===== config.mk =====
export PLATFORM = asap7
export DESIGN_NAME = turn_controller_flat
export DESIGN_NICKNAME = d
export VERILOG_FILES = /design/src/rtl/turn_controller_pkg.sv /design/src/rtl/turn_controller_if.sv /design/src/rtl/turn_controller_line_checker.sv /design/src/rtl/turn_controller.sv /design/src/flat_wrapper.sv
export SDC_FILE = /design/constraint.sdc
export NUM_CORES = 1
export LEC_CHECK = 0
export BUFFER_PORTS_ARGS = -buffer_cell BUFx4_ASAP7_75t_R
export CAP_MARGIN = 20
export CORE_MARGIN = 1
export CORE_UTILIZATION = 35
export CORNER = TC
export DETAILED_ROUTE_END_ITERATION = 7
export PLACE_DENSITY = 0.64
export SLEW_MARGIN = 20
export SYNTH_ARGS = -nofsm -noshare
export SYNTH_HDL_FRONTEND = slang
export SYNTH_SLANG_ARGS = --single-unit

===== constraint.sdc =====
# times in ps, capacitances in fF
create_clock -name clk -period 480 [get_ports clk]
set_input_delay 24 -clock clk [delete_from_list [all_inputs] [get_ports clk]]
set_output_delay 24 -clock clk [all_outputs]
set_load 0.5 [all_outputs]

===== src/rtl/turn_controller_pkg.sv =====
// Shared types and constants for the tic-tac-toe turn controller.
package turn_controller_pkg;

    typedef enum logic [2:0] {
        ST_IDLE     = 3'd0,
        ST_CLEAR    = 3'd1,
        ST_A_WAIT   = 3'd2,
        ST_A_SETTLE = 3'd3,
        ST_B_WAIT   = 3'd4,
        ST_B_SETTLE = 3'd5,
        ST_OVER     = 3'd6
    } state_e;

    localparam int GRID_B_OFS = 9;

    localparam logic [1:0] WINNER_NONE = 2'b00;
    localparam logic [1:0] WINNER_A    = 2'b01;
    localparam logic [1:0] WINNER_B    = 2'b10;

    // rows, columns, diagonals; bit n = cell n
    localparam logic [7:0][8:0] WIN_LINES = {
        9'h007, 9'h038, 9'h1C0,
        9'h049, 9'h092, 9'h124,
        9'h111, 9'h054
    };

    function automatic logic cell_free(input logic [17:0] grid, input logic [3:0] p);
        logic [8:0] occ;
        occ = grid[8:0] | grid[GRID_B_OFS +: 9];
        return (p <= 4'd8) && (((occ >> p) & 9'd1) == 9'd0);
    endfunction

endpackage


===== src/rtl/turn_controller_if.sv =====
// Player-input / recorder-side signal bundle for turn_controller.
interface turn_controller_if;
    logic        start;
    logic        a_req;
    logic [3:0]  a_pos;
    logic        b_req;
    logic [3:0]  b_pos;
    logic [17:0] game_grid;
    logic        board_rst_n;
    logic [3:0]  pos;
    logic        player_a_move;
    logic        player_b_move;
    logic        game_state;
    logic        turn;
    logic [1:0]  winner;
    logic        illegal;
    logic        turn_skipped;

    modport slave (
        input  start, a_req, a_pos, b_req, b_pos, game_grid,
        output board_rst_n, pos, player_a_move, player_b_move,
               game_state, turn, winner, illegal, turn_skipped
    );

    modport master (
        output start, a_req, a_pos, b_req, b_pos, game_grid,
        input  board_rst_n, pos, player_a_move, player_b_move,
               game_state, turn, winner, illegal, turn_skipped
    );
endinterface


===== src/rtl/turn_controller_line_checker.sv =====
// Flags a completed line (row, column or diagonal) in one player's 9-bit plane.
module turn_controller_line_checker
    import turn_controller_pkg::*;
(
    input  logic [8:0] plane,
    output logic       win
);

    always_comb begin
        win = 1'b0;
        for (int i = 0; i < 8; i++) begin
            if ((plane & WIN_LINES[i]) == WIN_LINES[i]) win = 1'b1;
        end
    end

endmodule


===== src/rtl/turn_controller.sv =====
// Turn sequencer for disappearing-mark tic-tac-toe: validation, move strobes,
// win detection and per-turn timeout.
module turn_controller
    import turn_controller_pkg::*;
#(
    parameter int TURN_TIMEOUT = 100_000_000,
    parameter int TO_W         = 27
) (
    input  logic              clk,
    input  logic              reset,
    turn_controller_if.slave  bus
);

    // state    | meaning
    // IDLE     | after reset, waiting for start
    // CLEAR    | board clear pulse to recorder
    // A_WAIT   | waiting for a legal request from A
    // A_SETTLE | A strobe issued, waiting for recorder, then win check
    // B_WAIT   | waiting for a legal request from B
    // B_SETTLE | B strobe issued, waiting for recorder, then win check
    // OVER     | game decided, winner held until start

    localparam logic [TO_W-1:0] T_LAST = TO_W'(TURN_TIMEOUT - 1);

    state_e          state_q, state_d;
    logic [TO_W-1:0] timer_q, timer_d;
    logic [3:0]      pos_q, pos_d;
    logic            a_move_q, a_move_d;
    logic            b_move_q, b_move_d;
    logic            game_state_q, game_state_d;
    logic            turn_q, turn_d;
    logic [1:0]      winner_q, winner_d;
    logic            illegal_q, illegal_d;
    logic            skip_q, skip_d;
    logic            brst_n_q, brst_n_d;

    logic [8:0] mover_plane;
    logic       mover_win;

    // SETTLE only ever checks the mover, whose identity is still held in turn_q
    assign mover_plane = turn_q ? bus.game_grid[GRID_B_OFS +: 9] : bus.game_grid[8:0];

    turn_controller_line_checker u_line_checker (
        .plane (mover_plane),
        .win   (mover_win)
    );

    always_comb begin
        state_d      = state_q;
        timer_d      = (timer_q == T_LAST) ? timer_q : timer_q + TO_W'(1);
        pos_d        = pos_q;
        a_move_d     = 1'b0;
        b_move_d     = 1'b0;
        game_state_d = game_state_q;
        turn_d       = turn_q;
        winner_d     = winner_q;
        illegal_d    = 1'b0;
        skip_d       = 1'b0;
        brst_n_d     = 1'b1;

        if (bus.start) begin
            state_d  = ST_CLEAR;
            brst_n_d = 1'b0;
            winner_d = WINNER_NONE;
            turn_d   = 1'b0;
        end else begin
            case (state_q)
                ST_CLEAR: begin
                    state_d      = ST_A_WAIT;
                    game_state_d = 1'b1;
                end
                ST_A_WAIT: begin
                    if (bus.a_req && cell_free(bus.game_grid, bus.a_pos)) begin
                        pos_d    = bus.a_pos;
                        a_move_d = 1'b1;
                        state_d  = ST_A_SETTLE;
                    end else begin
                        illegal_d = bus.a_req;
                        if (timer_q == T_LAST) begin
                            skip_d  = 1'b1;
                            turn_d  = 1'b1;
                            state_d = ST_B_WAIT;
                        end
                    end
                end
                ST_B_WAIT: begin
                    if (bus.b_req && cell_free(bus.game_grid, bus.b_pos)) begin
                        pos_d    = bus.b_pos;
                        b_move_d = 1'b1;
                        state_d  = ST_B_SETTLE;
                    end else begin
                        illegal_d = bus.b_req;
                        if (timer_q == T_LAST) begin
                            skip_d  = 1'b1;
                            turn_d  = 1'b0;
                            state_d = ST_A_WAIT;
                        end
                    end
                end
                ST_A_SETTLE, ST_B_SETTLE: begin
                    // timer==1 marks the second settle cycle; grid now holds the new mark
                    if (timer_q == TO_W'(1)) begin
                        if (mover_win) begin
                            winner_d     = turn_q ? WINNER_B : WINNER_A;
                            game_state_d = 1'b0;
                            state_d      = ST_OVER;
                        end else begin
                            turn_d  = ~turn_q;
                            state_d = turn_q ? ST_A_WAIT : ST_B_WAIT;
                        end
                    end
                end
                default: ;
            endcase
        end

        if (state_d != state_q) timer_d = '0;
    end

    always_ff @(posedge clk or negedge reset) begin
        if (!reset) begin
            state_q      <= ST_IDLE;
            timer_q      <= '0;
            pos_q        <= 4'd0;
            a_move_q     <= 1'b0;
            b_move_q     <= 1'b0;
            game_state_q <= 1'b0;
            turn_q       <= 1'b0;
            winner_q     <= WINNER_NONE;
            illegal_q    <= 1'b0;
            skip_q       <= 1'b0;
            brst_n_q     <= 1'b1;
        end else begin
            state_q      <= state_d;
            timer_q      <= timer_d;
            pos_q        <= pos_d;
            a_move_q     <= a_move_d;
            b_move_q     <= b_move_d;
            game_state_q <= game_state_d;
            turn_q       <= turn_d;
            winner_q     <= winner_d;
            illegal_q    <= illegal_d;
            skip_q       <= skip_d;
            brst_n_q     <= brst_n_d;
        end
    end

    assign bus.board_rst_n   = brst_n_q;
    assign bus.pos           = pos_q;
    assign bus.player_a_move = a_move_q;
    assign bus.player_b_move = b_move_q;
    assign bus.game_state    = game_state_q;
    assign bus.turn          = turn_q;
    assign bus.winner        = winner_q;
    assign bus.illegal       = illegal_q;
    assign bus.turn_skipped  = skip_q;

endmodule


===== src/flat_wrapper.sv =====
// flat-port wrapper written by rule: the top's interface ports become plain ports
module turn_controller_flat import turn_controller_pkg::*;
#(
    parameter int TURN_TIMEOUT = 100_000_000,
    parameter int TO_W         = 27
)
  (clk, reset, bus_start, bus_a_req, bus_a_pos, bus_b_req, bus_b_pos, bus_game_grid, bus_board_rst_n, bus_pos, bus_player_a_move, bus_player_b_move, bus_game_state, bus_turn, bus_winner, bus_illegal, bus_turn_skipped);
  turn_controller_if bus_i ();
  input  logic clk;
  input  logic reset;
  input wire logic [$bits(bus_i.start)-1:0] bus_start;
  input wire logic [$bits(bus_i.a_req)-1:0] bus_a_req;
  input wire logic [$bits(bus_i.a_pos)-1:0] bus_a_pos;
  input wire logic [$bits(bus_i.b_req)-1:0] bus_b_req;
  input wire logic [$bits(bus_i.b_pos)-1:0] bus_b_pos;
  input wire logic [$bits(bus_i.game_grid)-1:0] bus_game_grid;
  output wire logic [$bits(bus_i.board_rst_n)-1:0] bus_board_rst_n;
  output wire logic [$bits(bus_i.pos)-1:0] bus_pos;
  output wire logic [$bits(bus_i.player_a_move)-1:0] bus_player_a_move;
  output wire logic [$bits(bus_i.player_b_move)-1:0] bus_player_b_move;
  output wire logic [$bits(bus_i.game_state)-1:0] bus_game_state;
  output wire logic [$bits(bus_i.turn)-1:0] bus_turn;
  output wire logic [$bits(bus_i.winner)-1:0] bus_winner;
  output wire logic [$bits(bus_i.illegal)-1:0] bus_illegal;
  output wire logic [$bits(bus_i.turn_skipped)-1:0] bus_turn_skipped;
  assign bus_i.start = bus_start;
  assign bus_i.a_req = bus_a_req;
  assign bus_i.a_pos = bus_a_pos;
  assign bus_i.b_req = bus_b_req;
  assign bus_i.b_pos = bus_b_pos;
  assign bus_i.game_grid = bus_game_grid;
  assign bus_board_rst_n = bus_i.board_rst_n;
  assign bus_pos = bus_i.pos;
  assign bus_player_a_move = bus_i.player_a_move;
  assign bus_player_b_move = bus_i.player_b_move;
  assign bus_game_state = bus_i.game_state;
  assign bus_turn = bus_i.turn;
  assign bus_winner = bus_i.winner;
  assign bus_illegal = bus_i.illegal;
  assign bus_turn_skipped = bus_i.turn_skipped;
  turn_controller #(.TURN_TIMEOUT(TURN_TIMEOUT), .TO_W(TO_W)) u_core (.clk(clk), .reset(reset), .bus(bus_i));
endmodule

==> results by group, run 1 <==
Outcome
  • Status: finished, final reports clean

Timing
  • Peak Freq: 2.27 GHz
  • Final Critical Period: 440 ps
  • Slew margin rel.: around 69%
  • Pin slew with the least headroom to its limit: between 90 and 100 ps
  • RSZ-0062 raised after global routing: false
  • Clock Skews: ~4.6 ps
  • Fin Hold WS: ~4 ps
  • Setup TNS Final: 0 ps
  • Max-slew violation count: 0
  • Post-route clock period utilization: about nine tenths
  • Endpoints failing hold: 0
  • Setup-failing EPs final: 0

CTS
  • Post-CTS Setup Bufs: 0
  • Hold_buf cts: 5
  • CTS clk-pin slew, worst paths: 25 ps
  • CTS tree: done
  • Resize count post-CTS: 0
  • Clock sink count: between 40 and 50
  • Clock buffer depth: 2
  • Root buf cell: BUFx4
  • Insertion delay to the later sink of the worst-skew pair: a little under 60 ps
  • CTS Buf Count: 5
  • H-tree levels: 2

Critical path
  • Worst R2R Setup Slack: about 40 ps
  • Critical Path Source: u_core.timer_q[2]$_DFFE_PN0P_
  • R2R cell count: 8
  • Crit-path max cell delay: 83 ps
  • Setup CP Type: flip-flop to flip-flop
  • Worst-path cell chain: OR4x1, OR3x1, OR5x1, OR2x2, OR3x1, OR2x2, XOR2x2, AND3x2
  • R2R Path Start: u_core.timer_q[2]$_DFFE_PN0P_
  • End of the critical path: u_core.timer_q[26]$_DFFE_PN0P_
  • Reg2reg end: u_core.timer_q[26]$_DFFE_PN0P_
  • Critical Path Source Type: flip-flop
  • Crit. End Element: flip-flop
  • Crit-path slowest cell: DFFASRHQNx1
  • Crit path required time: between 500 and 600 ps
  • CP max FO: 6
  • WP data arrival: 480 ps

Placement
  • Routability congestion estimate: around 0.54
  • Post-DP HPWL: between 600 and 700 microns
  • Placed cells: roughly 470
  • IO Port Bufs: 43

Global routing
  • First-pass GRT wire length: approximately 1500 microns
  • GRT Util Overall: roughly 6.8%
  • Largest net degree at the start of global routing: 28
  • Grt ovf: 0
  • Vias in the first global route: ~3200

Floorplan
  • Total I/O pin count: 44
  • Std-Cell Rows: 40
  • DIE AREA: between 150 and 200 sq um
  • Die H: about 13 microns
  • Die W: 13.1 microns
  • Starting Density: 36.2%
  • Core area: ~120 sq um

Synth
  • Post-synth top area share: 37.9%
  • Cell with the most instances after synthesis: DFFASRHQNx1
  • Top FF cell, synth: DFFASRHQNx1
  • Yosys reg bits: 43
  • FFs w/ async S/R, synth: 100%
  • Synth cell count leaders: 43 x DFFASRHQNx1, 29 x INVx1, 24 x NAND2x1
  • Sequential fraction of the synthesis area: 37.9%
  • Ys Warns: 1
  • Leading area contributor after synthesis: DFFASRHQNx1
  • Mapped cell area: between 40 and 50 sq um
  • Ranking of synthesized cells by area: DFFASRHQNx1 38%, NAND2x1 4.9%, OR4x1 4.3%, OR3x1 4.1%, AND4x1 3.8%
  • Mapped Cells: 311
  • Synth unique cells: 34
  • Syn Area/Cell: ~0.14 sq um

Cells and area
  • Nets: about 430
  • Fin cells: between 400 and 500
  • Diodes inserted: 0
  • Area growth syn-to-layout: 19.8%
  • Fraction of layout cells with a size suffix above 1: 37.7%

Routing
  • Vias: between 3000 and 4000
  • Routed wire per std cell: roughly 1.9 microns
  • Drt first pass iters: 3
  • Drc violations: 0
  • Routed WL: roughly 910 microns
  • Via density per instance: between 6 and 7
  • DRT iter0 DRCs: ~100
  • Post-route antenna net violation count: 0

Power and ir drop
  • Leakage power: ~0.038 uW
  • Peak supply drop: approximately 0.0024 V
  • Pwr per Cell Area: between 6000 and 7000 nW/um^2

Min path
  • Min-Delay Path Class: primary input to asynchronous set/reset pin

Run
  • Max cap viols: 0
## logic make-up (layout without fill, tap and decap cells)
family / count (synthesis) / count (layout) / synth area share, %
AO/OA/AOI/OAI: 63 / 63 / 18.1
XOR/XNOR: 12 / 12 / 4.51
buffers and inverters: 43 / 88 / 6.03
flip-flops: 43 / 43 / 37.9
other: 1 / 43 / 0.102
AND/OR/NAND/NOR: 149 / 149 / 33.4
## routing by layer
metal | track usage [%] | vias to the layer above | routed length, microns
M3 | 14.1 | 154 | 470
M5 | 1.76 | 0 | 23
M7 | 0 | - | 0
M1 | - | 1255 | -
M4 | 2.49 | 29 | 72
M6 | 0 | 0 | 0
M2 | 14.7 | 1841 | 344
## report_power, final
part	switching (uW)	total [uW]	internal, uW
clock network	35.2	57.9	22.7
logic	89.4	163	73.5
registers	15.9	103	86.7
## critical path, delay by kind of cell (launching register included)
family                    cells  cell delay, ps
xor gates and xnor gates      1              33
DFF                           1              83
and+or+nand+nor               7             304
## area by class of cell
class / instances / area, sq um
clock inverter: 2 / 0.146
fill: 628 / 67.4
tap: 80 / 2.33
sequential: 43 / 16.3
timing repair buffer: 49 / 4.84
inverter: 31 / 1.39
tie: 43 / 1.88
multi-input combinational: 224 / 24.1
clock buffer: 6 / 0.583
## stage by stage
stage	power (uW)	cell area, sq um	util, %	worst slack, ps
floorplan	251	44.9	-	70.9
global route	339	51.6	43.3	28.8
CTS	325	51.6	43.3	42.0
finish	323	51.6	43.3	40.4
global placement	266	50.5	42.4	44.9
detailed placement	267	50.5	42.4	45.1
## worst min-delay path by stage
| stage | startpoint | endpoint |
|---|---|---|
| after global routing | reset | u_core.timer_q[3]$_DFFE_PN0P_ |
| after detailed placement | bus_start | u_core.state_q[1]$_DFF_PN0_ |
| after CTS | reset | u_core.timer_q[17]$_DFFE_PN0P_ |
| after floorplan | reset | u_core.bus.board_rst_n$_DFF_PN1_ |
| after global placement | bus_start | u_core.state_q[1]$_DFF_PN0_ |
| final | reset | u_core.timer_q[20]$_DFFE_PN0P_ |
## state kept, by name (all words and copies together), names as in the netlist
register	flops
u_core.state_q	3
u_core.bus.turn	1
u_core.bus.pos	4
u_core.bus.turn_skipped	1
u_core.bus.illegal	1
u_core.bus.player_b_move	1
u_core.bus.game_state	1
u_core.bus.winner	2
u_core.bus.board_rst_n	1
u_core.bus.player_a_move	1
u_core.timer_q	27
## placed cells by master (no fill, tap or decap)
master / count
NAND2x1: 24
OA31x2: 4
NOR2x1: 6
OA211x2: 12
DFFASRHQNx1: 43
XOR2x2: 8
AND3x2: 12
OR5x1: 4
INVx2: 2
AOI211x1: 3
BUFx4: 48
OAI21x1: 5
BUFx2: 6
AO211x2: 1
XNOR2x1: 1
AO21x1: 9
AND4x1: 16
XNOR2x2: 3
AOI21x1: 3
AO22x1: 9
AND2x2: 12
OR2x2: 17
OR4x1: 18
OR3x1: 20
AO32x1: 1
OA21x2: 14
BUFx3: 1
AND3x1: 7
INVx3: 2
INVx1: 29
AND5x1: 1
AND4x2: 8
NOR3x1: 4
AO221x1: 2
TIEHIx1: 43
Power figures use the tool's default switching activity.
==> run 2: changes to the inputs <==
- BUFFER_PORTS_ARGS: -buffer_cell BUFx4_ASAP7_75t_R -> -buffer_cell BUFx2_ASAP7_75t_R
- HOLD_SLACK_MARGIN: not set -> 5.0
==> run 2 against run 1 <==
  * Clock skew decreased by 0.15 ps
  * Worst setup slack got worse by 5.0 ps
  * Sequential cell count unchanged
  * First-iteration DRC count decreased by 27%
  * Clock-buffer cell count increased by 1
  * Global-route usage decreased by 0.36 points
  * Worst hold slack improved by 6.6 ps
  * Critical path type unchanged
  * Largest cell class unchanged
  * Wire length decreased by 4.2%
==> results by group, run 2 (same netlist as run 1, synthesis figures left out) <==
Outcome
  • Status: finished, final reports clean (unchanged)

Cells and area
  • Max reg flops: 27 (unchanged)
  • Top reg by flops: u_core.timer_q (unchanged)
  • Area growth syn-to-layout: 17.6% (was 19.8%)
  • Filler instances: 612 (was 628)
  • Fraction of layout cells with a size suffix above 1: 37.8% (was 37.7%)
  • Nets: 429 (was 428)
  • Most common cell after layout, fill and taps aside: BUFx2 (was BUFx4)
  • Fin cells: 479 (was 478)
  • Diodes inserted: 0 (unchanged)
  • Most frequent cells in the layout: 48 x BUFx2, 43 x DFFASRHQNx1, 43 x TIEHIx1 (was 48 x BUFx4, 43 x DFFASRHQNx1, 43 x TIEHIx1)

Min path
  • Hold Path Cell Cnt: 3
  • Min-Delay Path Class: primary input to flip-flop (was primary input to asynchronous set/reset pin)

Critical path
  • Setup CP Type: flip-flop to flip-flop (unchanged)
  • Crit path required time: 519 ps (was 521 ps)
  • CP max FO: 6 (unchanged)
  • WP data arrival: 483 ps (was 480 ps)
  • Critical Path Source Type: flip-flop (unchanged)
  • R2R cell count: 8 (unchanged)
  • Crit. End Element: flip-flop (unchanged)

Timing
  • Max-slew violation count: 0 (unchanged)
  • Endpoints failing hold: 0 (unchanged)
  • Slew margin rel.: 40.7% (was 69.0%)
  • Clock Skews: 4.46 ps (was 4.61 ps)
  • Peak Freq: 2.25 GHz (was 2.27 GHz)
  • Setup TNS Final: 0 ps (unchanged)
  • RSZ-0062 raised after global routing: false (unchanged)
  • Setup-failing EPs final: 0 (unchanged)
  • Final Critical Period: 445 ps (was 440 ps)
  • Pin slew with the least headroom to its limit: 190 ps (was 99.1 ps)
  • Post-route clock period utilization: 92.6% (was 91.6%)

Run
  • Max cap viols: 0 (unchanged)

Floorplan
  • Std-Cell Rows: 40 (unchanged)
  • DIE AREA: 171 sq um (unchanged)
  • Die W: 13.1 microns (unchanged)
  • Core area: 119 sq um (unchanged)
  • Total I/O pin count: 44 (unchanged)
  • Die H: 13.1 microns (unchanged)
  • Starting Density: 36.2% (unchanged)

Routing
  • Routed wire per std cell: 1.82 microns (was 1.90 microns)
  • DRT iter0 DRCs: 74 (was 101)
  • Vias: 3256 (was 3279)
  • Drt first pass iters: 2 (was 3)
  • Routed WL: 872 microns (was 910 microns)
  • Via density per instance: 6.80 (was 6.86)
  • Drc violations: 0 (unchanged)
  • Post-route antenna net violation count: 0 (unchanged)

Power and ir drop
  • Leakage power: 0.0358 uW (was 0.0377 uW)
  • Peak supply drop: 0.00224 V (was 0.00239 V)
  • Pwr per Cell Area: 6450 nW/um^2 (was 6270 nW/um^2)
  • Power, Total: 327 uW (was 323 uW)

CTS
  • H-tree levels: 2 (unchanged)
  • CTS tree: done (unchanged)
  • Insertion delay to the later sink of the worst-skew pair: 58 ps (about the same)
  • Clock sink count: 43 (unchanged)
  • CTS clk-pin slew, worst paths: 26 ps (was 25 ps)
  • CTS Buf Count: 5 (unchanged)
  • Root buf cell: BUFx4 (unchanged)
  • Post-CTS Setup Bufs: 0 (unchanged)
  • Clock buffer depth: 2 (unchanged)

Global routing
  • GRT M3 Usage: 13.5% (was 14.1%)
  • GRT Max-Usage Layer: M2 (unchanged)
  • GRT Util Overall: 6.42% (was 6.78%)
  • GR Util M4: 2.32% (was 2.49%)
  • Vias in the first global route: 3086 (was 3221)
  • Largest net degree at the start of global routing: 44 (was 28)
  • Grt ovf: 0 (unchanged)
  • Grt M2 use: 14.3% (was 14.7%)
  • First-pass GRT wire length: 1430 microns (was 1510 microns)

Placement
  • Placed cells: 466 (was 465)
  • IO Port Bufs: 43 (unchanged)
  • Post-DP HPWL: 672 microns (was 687 microns)
  • Routability congestion estimate: 0.558 (was 0.540)
run 2: cell count changes in the layout (fill, tap and decap cells not counted), sizes merged:
cell	previous run	this run
BUF	55	57
INV	33	32
run 2: power breakdown:
part | switching, uW | internal, uW | total, uW
Combinational | 89.3 | 66.1 | 155
Clock | 34.6 | 33.8 | 68.4
Sequential | 16.1 | 86.7 | 103
Total | 140 | 187 | 327
run 2: routing by layer:
metal	vias up	routed length, microns
M7	-	0
M6	0	0
M5	0	12
M4	21	78
M3	158	446
M2	1820	334
M1	1257	-
run 2: area by class of cell:
cell class / count / area [sq um] / share of cell area, %
clock buffers: 7 / 0.860 / 1.70
clock inverters: 1 / 0.0875 / 0.173
inverters: 31 / 1.39 / 2.74
multi-input cells: 224 / 24.1 / 47.6
flip-flops and latches: 43 / 16.3 / 32.2
well taps: 80 / 2.33 / 4.61
tie cells: 43 / 1.88 / 3.72
repair buffers: 50 / 3.67 / 7.26
run 2: what timing repair did:
item,4_1_cts,5_1_grt
hold buffers,5,0
hold endpoints to repair,25,0
gates resized for setup,0,0
run 2: stage by stage:
step           area (sq um)  worst slack, ps  hold slack, ps  utilization, %
2_1_floorplan          44.9             70.9           -2.67               -
4_1_cts                50.6             37.9            9.27            42.5
5_1_grt                50.6             27.2            9.39            42.5
3_5_place_dp           49.3             41.2            43.2            41.4
3_3_place_gp           49.3             40.2            43.6            41.4
6_report               50.6             35.4            10.6            42.5
run 2: final timing paths:
path	start	slack [ps]	endpoint
min in group asynchronous	reset	15	u_core.timer_q[19]$_DFFE_PN0P_
worst max register to register	u_core.timer_q[4]$_DFFE_PN0P_	35	u_core.timer_q[26]$_DFFE_PN0P_
worst max-delay path	u_core.timer_q[4]$_DFFE_PN0P_	35	u_core.timer_q[26]$_DFFE_PN0P_
max in group asynchronous	reset	386	u_core.bus.board_rst_n$_DFF_PN1_
worst min register to register	u_core.bus.game_state$_DFFE_PN0P_	68	u_core.bus.game_state$_DFFE_PN0P_
worst min-delay path	bus_b_pos[2]	11	u_core.bus.pos[2]$_DFFE_PN0P_
run 2: worst max-delay path, cell delays in order (launching register included):
cell and delay, ps:
DFFASRHQNx1 84, OR4x1 56, OR3x1 50, OR5x1 64
OR2x2 37, OR3x1 39, OR2x2 30, XOR2x2 34
AND3x2 28
